## src/rtl/mips_prof_pkg.sv

```systemverilog
`default_nettype none
// ============================================================================
// Module      : mips_prof_pkg
// Description : Shared definitions for the multi-cycle MIPS execution
//               profiler. Holds the control-unit state codes, the opcode and
//               funct constants, the retired-instruction class encoding, the
//               readback address map and the trace tag layout.
// Revision    : 1.0 - initial release
// ============================================================================
package mips_prof_pkg;

    // Control-unit state codes; codes above WB are reported in the UK bin.
    localparam logic [2:0] c_ST_IF = 3'd0;
    localparam logic [2:0] c_ST_ID = 3'd1;
    localparam logic [2:0] c_ST_EX = 3'd2;
    localparam logic [2:0] c_ST_MA = 3'd3;
    localparam logic [2:0] c_ST_WB = 3'd4;
    localparam logic [2:0] c_BIN_UK = 3'd5;

    localparam int c_NUM_CLASS = 9;
    localparam int c_NUM_STBIN = 6;

    // Opcode / funct fields of the instructions the profiler tells apart.
    localparam logic [5:0] c_OP_RTYPE = 6'h00;
    localparam logic [5:0] c_OP_ADDI  = 6'h08;
    localparam logic [5:0] c_OP_ORI   = 6'h0d;
    localparam logic [5:0] c_OP_BEQ   = 6'h04;
    localparam logic [5:0] c_OP_J     = 6'h02;
    localparam logic [5:0] c_OP_LW    = 6'h23;
    localparam logic [5:0] c_OP_SW    = 6'h2b;
    localparam logic [5:0] c_FN_ADD   = 6'h20;

    typedef enum logic [3:0] {
        CLS_ADD     = 4'd0,
        CLS_R_OTHER = 4'd1,
        CLS_ADDI    = 4'd2,
        CLS_ORI     = 4'd3,
        CLS_BEQ     = 4'd4,
        CLS_J       = 4'd5,
        CLS_LW      = 4'd6,
        CLS_SW      = 4'd7,
        CLS_OTHER   = 4'd8
    } prof_class_e;

    // Readback address map.
    localparam logic [4:0] c_RB_CLS0   = 5'd0;
    localparam logic [4:0] c_RB_ST0    = 5'd9;
    localparam logic [4:0] c_RB_TOTAL  = 5'd15;
    localparam logic [4:0] c_RB_STATUS = 5'd16;

    // Fixed-width part of a trace entry. The cycle field sits between these
    // two fields in the FIFO word; its width is a module parameter, so it is
    // spliced in by the top rather than held in this struct.
    typedef struct packed {
        prof_class_e cls;
        logic [31:0] word;
    } trace_tag_t;

    function automatic prof_class_e classify(input logic [31:0] word);
        prof_class_e cls;
        case (word[31:26])
            c_OP_RTYPE: cls = (word[5:0] == c_FN_ADD) ? CLS_ADD : CLS_R_OTHER;
            c_OP_ADDI:  cls = CLS_ADDI;
            c_OP_ORI:   cls = CLS_ORI;
            c_OP_BEQ:   cls = CLS_BEQ;
            c_OP_J:     cls = CLS_J;
            c_OP_LW:    cls = CLS_LW;
            c_OP_SW:    cls = CLS_SW;
            default:    cls = CLS_OTHER;
        endcase
        return cls;
    endfunction

endpackage
`default_nettype wire

```

## src/rtl/prof_trace_fifo.sv

```systemverilog
`default_nettype none
// ============================================================================
// Module      : prof_trace_fifo
// Description : Synchronous first-word-fall-through FIFO for profiler trace
//               entries. A push into a full FIFO is dropped and sets a sticky
//               overflow flag, unless a pop frees the slot on the same edge.
//               clr empties the FIFO and clears the flag, overriding push/pop.
// Ports       : clk, reset (async, active low), clr, push, push_data, pop,
//               valid, head_data (zero while empty), full, occupancy, ovf
// Revision    : 1.0 - initial release
// ============================================================================
module prof_trace_fifo #(
    parameter int DEPTH  = 16,
    parameter int DATA_W = 44
) (
    input  logic                      clk,
    input  logic                      reset,
    input  logic                      clr,
    input  logic                      push,
    input  logic [DATA_W-1:0]         push_data,
    input  logic                      pop,
    output logic                      valid,
    output logic [DATA_W-1:0]         head_data,
    output logic                      full,
    output logic [$clog2(DEPTH):0]    occupancy,
    output logic                      ovf
);

    localparam int c_AW = $clog2(DEPTH);
    localparam logic [c_AW:0] c_FULL_COUNT = (c_AW + 1)'(DEPTH);

    logic [DATA_W-1:0] r_mem [DEPTH];
    logic [c_AW-1:0]   r_rd_ptr;
    logic [c_AW-1:0]   r_wr_ptr;
    logic [c_AW:0]     r_count;
    logic              r_ovf;

    logic w_empty;
    logic w_full;
    logic w_do_pop;
    logic w_do_push;

    assign w_empty   = (r_count == '0);
    assign w_full    = (r_count == c_FULL_COUNT);
    assign w_do_pop  = pop && !w_empty;
    // A pop on the same edge frees the slot, so a full FIFO still accepts.
    assign w_do_push = push && (!w_full || w_do_pop);

    always_ff @(posedge clk) begin
        if (w_do_push && !clr) begin
            r_mem[r_wr_ptr] <= push_data;
        end
    end

    always_ff @(posedge clk or negedge reset) begin
        if (!reset) begin
            r_rd_ptr <= '0;
            r_wr_ptr <= '0;
            r_count  <= '0;
            r_ovf    <= 1'b0;
        end else if (clr) begin
            r_rd_ptr <= '0;
            r_wr_ptr <= '0;
            r_count  <= '0;
            r_ovf    <= 1'b0;
        end else begin
            if (w_do_push) begin
                r_wr_ptr <= r_wr_ptr + 1'b1;
            end
            if (w_do_pop) begin
                r_rd_ptr <= r_rd_ptr + 1'b1;
            end
            if (w_do_push && !w_do_pop) begin
                r_count <= r_count + 1'b1;
            end else if (w_do_pop && !w_do_push) begin
                r_count <= r_count - 1'b1;
            end
            if (push && !w_do_push) begin
                r_ovf <= 1'b1;
            end
        end
    end

    assign valid     = !w_empty;
    assign head_data = w_empty ? '0 : r_mem[r_rd_ptr];
    assign full      = w_full;
    assign occupancy = r_count;
    assign ovf       = r_ovf;

endmodule
`default_nettype wire

```

## src/rtl/mips_exec_profiler.sv

```systemverilog
`default_nettype none
// ============================================================================
// Module      : mips_exec_profiler
// Description : Non-intrusive execution profiler for the multi-cycle MIPS
//               core. Observes the control-unit state code and instruction
//               register, classifies each retired instruction and keeps
//               saturating per-class, per-state and total-cycle counters.
//               Build macro MIPS_PROF_TRACE_EN adds a trace FIFO of retired
//               instructions with their cycle cost; without it the trace
//               outputs are tied low and the status word reads zero.
// Ports       : clk, reset (async, active low), prof_en, prof_clr, uc_state,
//               instr, rd_addr -> rd_data (registered), trace_pop,
//               trace_valid, trace_data {class, cycles, instr}, trace_ovf
// Revision    : 1.0 - initial release
// ============================================================================
module mips_exec_profiler
    import mips_prof_pkg::*;
#(
    parameter int CNT_W       = 32,
    parameter int TRACE_DEPTH = 16,
    parameter int CYC_W       = 8
) (
    input  logic                  clk,
    input  logic                  reset,
    input  logic                  prof_en,
    input  logic                  prof_clr,
    input  logic [2:0]            uc_state,
    input  logic [31:0]           instr,
    input  logic [4:0]            rd_addr,
    output logic [CNT_W-1:0]      rd_data,
    input  logic                  trace_pop,
    output logic                  trace_valid,
    output logic [4+CYC_W+32-1:0] trace_data,
    output logic                  trace_ovf
);

    logic [2:0]       r_prev_state;
    logic             r_armed;
    logic [31:0]      r_word;
    logic [CYC_W-1:0] r_cyc;
    logic [CNT_W-1:0] r_cls_cnt [c_NUM_CLASS];
    logic [CNT_W-1:0] r_st_cnt  [c_NUM_STBIN];
    logic [CNT_W-1:0] r_tot_cnt;
    logic [CNT_W-1:0] r_rd_data;

    logic             w_if_entry;
    logic             w_retire;
    logic [3:0]       w_class;
    logic [2:0]       w_st_bin;
    logic [CNT_W-1:0] w_status;
    logic [CNT_W-1:0] w_rd_mux;

    assign w_if_entry = (uc_state == c_ST_IF) && (r_prev_state != c_ST_IF);
    // The first IF entry only arms; an instruction that started before reset
    // or clear is never attributed. Clear also suppresses the push.
    assign w_retire   = w_if_entry && r_armed && prof_en && !prof_clr;
    assign w_class    = classify(r_word);
    assign w_st_bin   = (uc_state > c_ST_WB) ? c_BIN_UK : uc_state;

    // Instruction tracking: runs independent of prof_en so the cycle cost of
    // the instruction in flight is right when counting is switched on.
    always_ff @(posedge clk or negedge reset) begin
        if (!reset) begin
            r_prev_state <= c_ST_IF;
            r_armed      <= 1'b0;
            r_word       <= '0;
            r_cyc        <= '0;
        end else begin
            r_prev_state <= uc_state;
            if (prof_clr) begin
                r_armed <= 1'b0;
            end else if (w_if_entry) begin
                r_armed <= 1'b1;
            end
            if (uc_state == c_ST_ID) begin
                r_word <= instr;
            end
            if (w_if_entry) begin
                r_cyc <= CYC_W'(1);
            end else if (r_cyc != '1) begin
                r_cyc <= r_cyc + 1'b1;
            end
        end
    end

    always_ff @(posedge clk or negedge reset) begin
        if (!reset) begin
            for (int i = 0; i < c_NUM_CLASS; i++) r_cls_cnt[i] <= '0;
            for (int i = 0; i < c_NUM_STBIN; i++) r_st_cnt[i] <= '0;
            r_tot_cnt <= '0;
        end else if (prof_clr) begin
            for (int i = 0; i < c_NUM_CLASS; i++) r_cls_cnt[i] <= '0;
            for (int i = 0; i < c_NUM_STBIN; i++) r_st_cnt[i] <= '0;
            r_tot_cnt <= '0;
        end else begin
            for (int i = 0; i < c_NUM_CLASS; i++) begin
                if (w_retire && (w_class == 4'(i)) && (r_cls_cnt[i] != '1)) begin
                    r_cls_cnt[i] <= r_cls_cnt[i] + 1'b1;
                end
            end
            if (prof_en) begin
                for (int i = 0; i < c_NUM_STBIN; i++) begin
                    if ((w_st_bin == 3'(i)) && (r_st_cnt[i] != '1)) begin
                        r_st_cnt[i] <= r_st_cnt[i] + 1'b1;
                    end
                end
                if (r_tot_cnt != '1) begin
                    r_tot_cnt <= r_tot_cnt + 1'b1;
                end
            end
        end
    end

`ifdef MIPS_PROF_TRACE_EN
    localparam int c_OCC_W = $clog2(TRACE_DEPTH) + 1;

    trace_tag_t                w_tag;
    logic [4+CYC_W+32-1:0]     w_push_data;
    logic [c_OCC_W-1:0]        w_occ;
    logic                      w_unused_full;

    assign w_tag       = '{cls: prof_class_e'(w_class), word: r_word};
    assign w_push_data = {w_tag.cls, r_cyc, w_tag.word};
    assign w_status    = CNT_W'({trace_ovf, w_occ});

    prof_trace_fifo #(
        .DEPTH  (TRACE_DEPTH),
        .DATA_W (4 + CYC_W + 32)
    ) u_trace_fifo (
        .clk       (clk),
        .reset     (reset),
        .clr       (prof_clr),
        .push      (w_retire),
        .push_data (w_push_data),
        .pop       (trace_pop),
        .valid     (trace_valid),
        .head_data (trace_data),
        .full      (w_unused_full),
        .occupancy (w_occ),
        .ovf       (trace_ovf)
    );
`else
    logic w_unused_trace;

    assign trace_valid    = 1'b0;
    assign trace_data     = '0;
    assign trace_ovf      = 1'b0;
    assign w_status       = '0;
    assign w_unused_trace = ^{trace_pop, r_cyc, r_word, (TRACE_DEPTH > 0)};
`endif

    always_comb begin
        w_rd_mux = '0;
        for (int i = 0; i < c_NUM_CLASS; i++) begin
            if (rd_addr == (c_RB_CLS0 + 5'(i))) w_rd_mux = r_cls_cnt[i];
        end
        for (int i = 0; i < c_NUM_STBIN; i++) begin
            if (rd_addr == (c_RB_ST0 + 5'(i))) w_rd_mux = r_st_cnt[i];
        end
        if (rd_addr == c_RB_TOTAL)  w_rd_mux = r_tot_cnt;
        if (rd_addr == c_RB_STATUS) w_rd_mux = w_status;
    end

    always_ff @(posedge clk or negedge reset) begin
        if (!reset) begin
            r_rd_data <= '0;
        end else begin
            r_rd_data <= w_rd_mux;
        end
    end

    assign rd_data = r_rd_data;

endmodule
`default_nettype wire

```

## config.mk

```make
export PLATFORM = ihp-sg13g2
export DESIGN_NAME = mips_exec_profiler
export DESIGN_NICKNAME = d
export VERILOG_FILES = /design/src/rtl/mips_prof_pkg.sv /design/src/rtl/prof_trace_fifo.sv /design/src/rtl/mips_exec_profiler.sv
export SDC_FILE = /design/constraint.sdc
export NUM_CORES = 2
export LEC_CHECK = 0
export ABC_AREA = 1
export BUFFER_PORTS_ARGS = -buffer_cell sg13g2_buf_1
export CAP_MARGIN = 20
export CORE_UTILIZATION = 40
export DETAILED_ROUTE_END_ITERATION = 6
export SYNTH_ARGS = -nofsm -noshare
export SYNTH_HDL_FRONTEND = slang
export SYNTH_SLANG_ARGS = --single-unit
```

## constraint.sdc

```tcl
create_clock -name clk -period 3 [get_ports clk]
set_clock_uncertainty 0.2 [all_clocks]
set_input_delay 0.3 -clock clk [delete_from_list [all_inputs] [get_ports clk]]
set_output_delay 0.3 -clock clk [all_outputs]
set_load 0.005 [all_outputs]
```

==> results.json <==
{
  "status": "complete, but fails checks",
  "failed_checks": "max-fanout violations",
  "drt_first_pass_iters": 5,
  "drv_fanout": 1,
  "vdd_drop_max_mv": 9.89,
  "grt_pass1_vias": 30200,
  "min_period_ns": 2.81,
  "r2r_cells": 14,
  "cts_inserted_buffers": 87,
  "comb_power_share_pct": 2.8,
  "grt_pass1_wl_mm": 235,
  "ant_nets": 0,
  "tap_cells": 0,
  "synth.top_cell.area_share_pct": 45.4,
  "placementRows": 102,
  "wl_metal3_mm": 78.5,
  "leakagePower_nw": 5530,
  "grt.total_usage_pct": 11.7,
  "drt_iter0_markers": 2703,
  "cts_buffer_depth": 3,
  "critical_path_arrival_ns": 2.83,
  "r2r-start": "r_st_cnt[33]",
  "finalSetupViolations": 0,
  "final_cell_mix": "nand2_1 (683), dfrbpq_1 (560), inv_1 (550)",
  "crit_start": "r_st_cnt[33]",
  "grt_max_degree": 17,
  "gp_congestion": 0.679,
  "ios": 123,
  "ys_types": 38,
  "clkPwrFrac_pct": 39.9,
  "start_util_pct": 40.4,
  "ys.flop_type": "dfrbpq_1",
  "wl_per_cell_um": 35.2,
  "final_cells": 4715,
  "ys_top_cells_by_area": "dfrbpq_1 (45%), nand2_1 (8.2%), nor2_1 (6.5%)",
  "wl_mm": 166,
  "antenna_found_initial": 0,
  "cts_max_level": 4,
  "avgSynthCellArea_sq_um": 13.7,
  "slew_viol_final": 0,
  "final_common_cell": "nand2_1",
  "max_stage_delay_ns": 0.25,
  "drv_cap": 0,
  "post_route_cells_drive_above_1_share_pct": 7.09,
  "hp-class": "flop to flop",
  "io_buffers": 55,
  "cp_slowest_cell": "nand4_1",
  "ys_seq_area_share_pct": 45.4,
  "swShare_pct": 15.6,
  "min_from": "r_word[3]",
  "cp-end-kind": "flop",
  "yosys_register_bits": 560,
  "yosysWarnings": 1,
  "die_x_um": 424,
  "clkLatencyLatePin_ns": 0.34,
  "clock_sinks": 560,
  "cp.required_ns": 3.02,
  "max_freq_ghz": 0.356,
  "synth_cells": 4422,
  "intPower_w": 0.0150,
  "yosysTopAreaCell": "dfrbpq_1",
  "start_kind": "flop",
  "fill_cells": 9073,
  "drc": 0,
  "crit_chain": "nand2_1 -> nor2b_2 -> nand4_1 -> nor3_2 -> nand4_1 -> nor3_2 -> nand4_1 -> nor3_2 -> nand4_1 -> nand2_1 -> nand2_1 -> buf_1 -> nand3b_1 -> nand2_1",
  "vias_per_cell": 6.72,
  "core_sq_um": 150000,
  "path_max_fanout": 8,
  "r2r_slack_ns": 0.19,
  "vias": 31700,
  "finalHoldViolCount": 0,
  "synth_area_sq_um": 60500,
  "timing.final.crit_share_pct": 93.7,
  "pwr_density_cell_nw_per_um2": 269,
  "hold-path-cell-count": 2,
  "clkTransAtPathRegs_ns": 0.03,
  "die_h_um": 424,
  "p_seq_share_pct": 57.3,
  "place_inst": 4595,
  "cts_resized": 0,
  "area_delta_synth_final_pct": 9.00,
  "dr_wl_metal4_mm": 15.4,
  "cts_tree": "done",
  "grt_overflow": 0,
  "die_area_sq_um": 180000,
  "fin_nets": 4747,
  "cts-root-buf": "buf_16",
  "rsz0062_at_grt": "false",
  "worst-setup-path-type": "flop to flop",
  "worstMarginPinSlew_ns": 0.586,
  "switching_power_w": 0.00277,
  "slew_headroom_pct": 76.6,
  "hpwl_mm": 137,
  "metal2_length_mm": 69.5,
  "tns_ns": 0
}
-- registers in the layout, indices dropped and copies added, names as in the netlist --
register      flops
r_cls_cnt       288
r_st_cnt        192
r_tot_cnt        32
rd_data          32
r_prev_state      3
r_armed           1
r_word           12
-- synthesized netlist by cell type (7+ instances only) --
cell type  count
nand2_1      683
dfrbpq_1     560
inv_1        550
nor2_1       542
a21oi_1      299
nand3_1      282
buf_1        268
nand4_1      208
o21ai_1      194
a22oi_1      185
nor2b_1      117
nor3_1        71
nand2_2       54
nor3_2        53
nand3b_1      47
buf_2         39
buf_4         39
buf_8         34
nand2b_1      33
a221oi_1      21
nor2b_2       20
and4_1        17
nor2_2        16
and2_1        15
nor4_1        11
xnor2_1       11
or2_1         10
and3_1         9
inv_2          7
mux2_1         7
nor4_2         7
-- power groups by stage --
| stage | registers [W] | clock network [W] | logic, W |
|---|---|---|---|
| after detailed placement | 0.0102 | 0 | 0.000464 |
| after global routing | 0.0102 | 0.00737 | 0.000536 |
| after global placement | 0.0102 | 0 | 0.000460 |
| after floorplan | 0.0102 | 0 | 0.000263 |
| final | 0.0102 | 0.00708 | 0.000489 |
| after CTS | 0.0102 | 0.00708 | 0.000477 |
-- cell families (layout without fill, tap and decap cells) --
family	count (synthesis)	in the layout	synth area share [%]
multiplexers	7	7	0.210
flip-flops	560	560	45.4
other	1	51	0.0120
buffers and inverters	941	1184	11.2
AND/OR/NAND/NOR	2195	2195	31.5
AO/OA/AOI/OAI	703	703	11.3
XOR/XNOR	15	15	0.360
-- timing repair --
| action | in CTS | in global routing |
|---|---|---|
| setup buffers | 0 | 3 |
| setup endpoints to repair | 0 | 2 |
| hold buffers | 15 | 0 |
| endpoints found under the hold margin | 15 | 0 |
-- worst max-delay path, delay by kind of cell, from the launching register on --
family                 cells  cell delay (ns)
buffers and inverters      1             0.21
AND/OR/NAND/NOR           13             2.06
flip-flops                 1             0.22
-- per-layer routing --
metal | up-vias | part of all wire [%] | track usage, %
Metal4 | 133 | 9.3 | 1.54
Metal5 | - | 1.6 | 0.414
Metal3 | 1483 | 47 | 20.3
Metal1 | 15500 | - | -
Metal2 | 14600 | 42 | 25.0
-- final cells by class --
class | instances | area, sq um | area share [%]
tie cells | 46 | 334 | 0.506
diodes | 5 | 27.2 | 0.0413
clock buffers | 97 | 4400 | 6.67
repair buffers | 527 | 4400 | 6.67
inverters | 560 | 3080 | 4.68
flip-flops and latches | 560 | 27400 | 41.6
multi-input cells | 2920 | 26200 | 39.8
-- metrics by stage --
stage	area, sq um	hold slack, ns	power [W]	utilization (%)	setup slack, ns
after detailed placement	61200	0.0898	0.0107	40.9	0.298
after global placement	61200	0.0821	0.0107	40.9	0.350
after global routing	65900	0.116	0.0181	44.0	0.0306
final	65900	0.0948	0.0177	44.0	0.190
after CTS	65900	0.0972	0.0177	44.0	0.275
after floorplan	60800	0.0697	0.0105	-	0.844
-- final timing paths --
kind / endpoint
worst min-delay path: r_word[3]
worst max register to register: r_st_cnt[42]
worst max-delay path: r_st_cnt[42]
worst min register to register: r_word[3]
min in group asynchronous: r_cls_cnt[139]
max in group asynchronous: r_st_cnt[49]
Power figures use the tool's default switching activity.
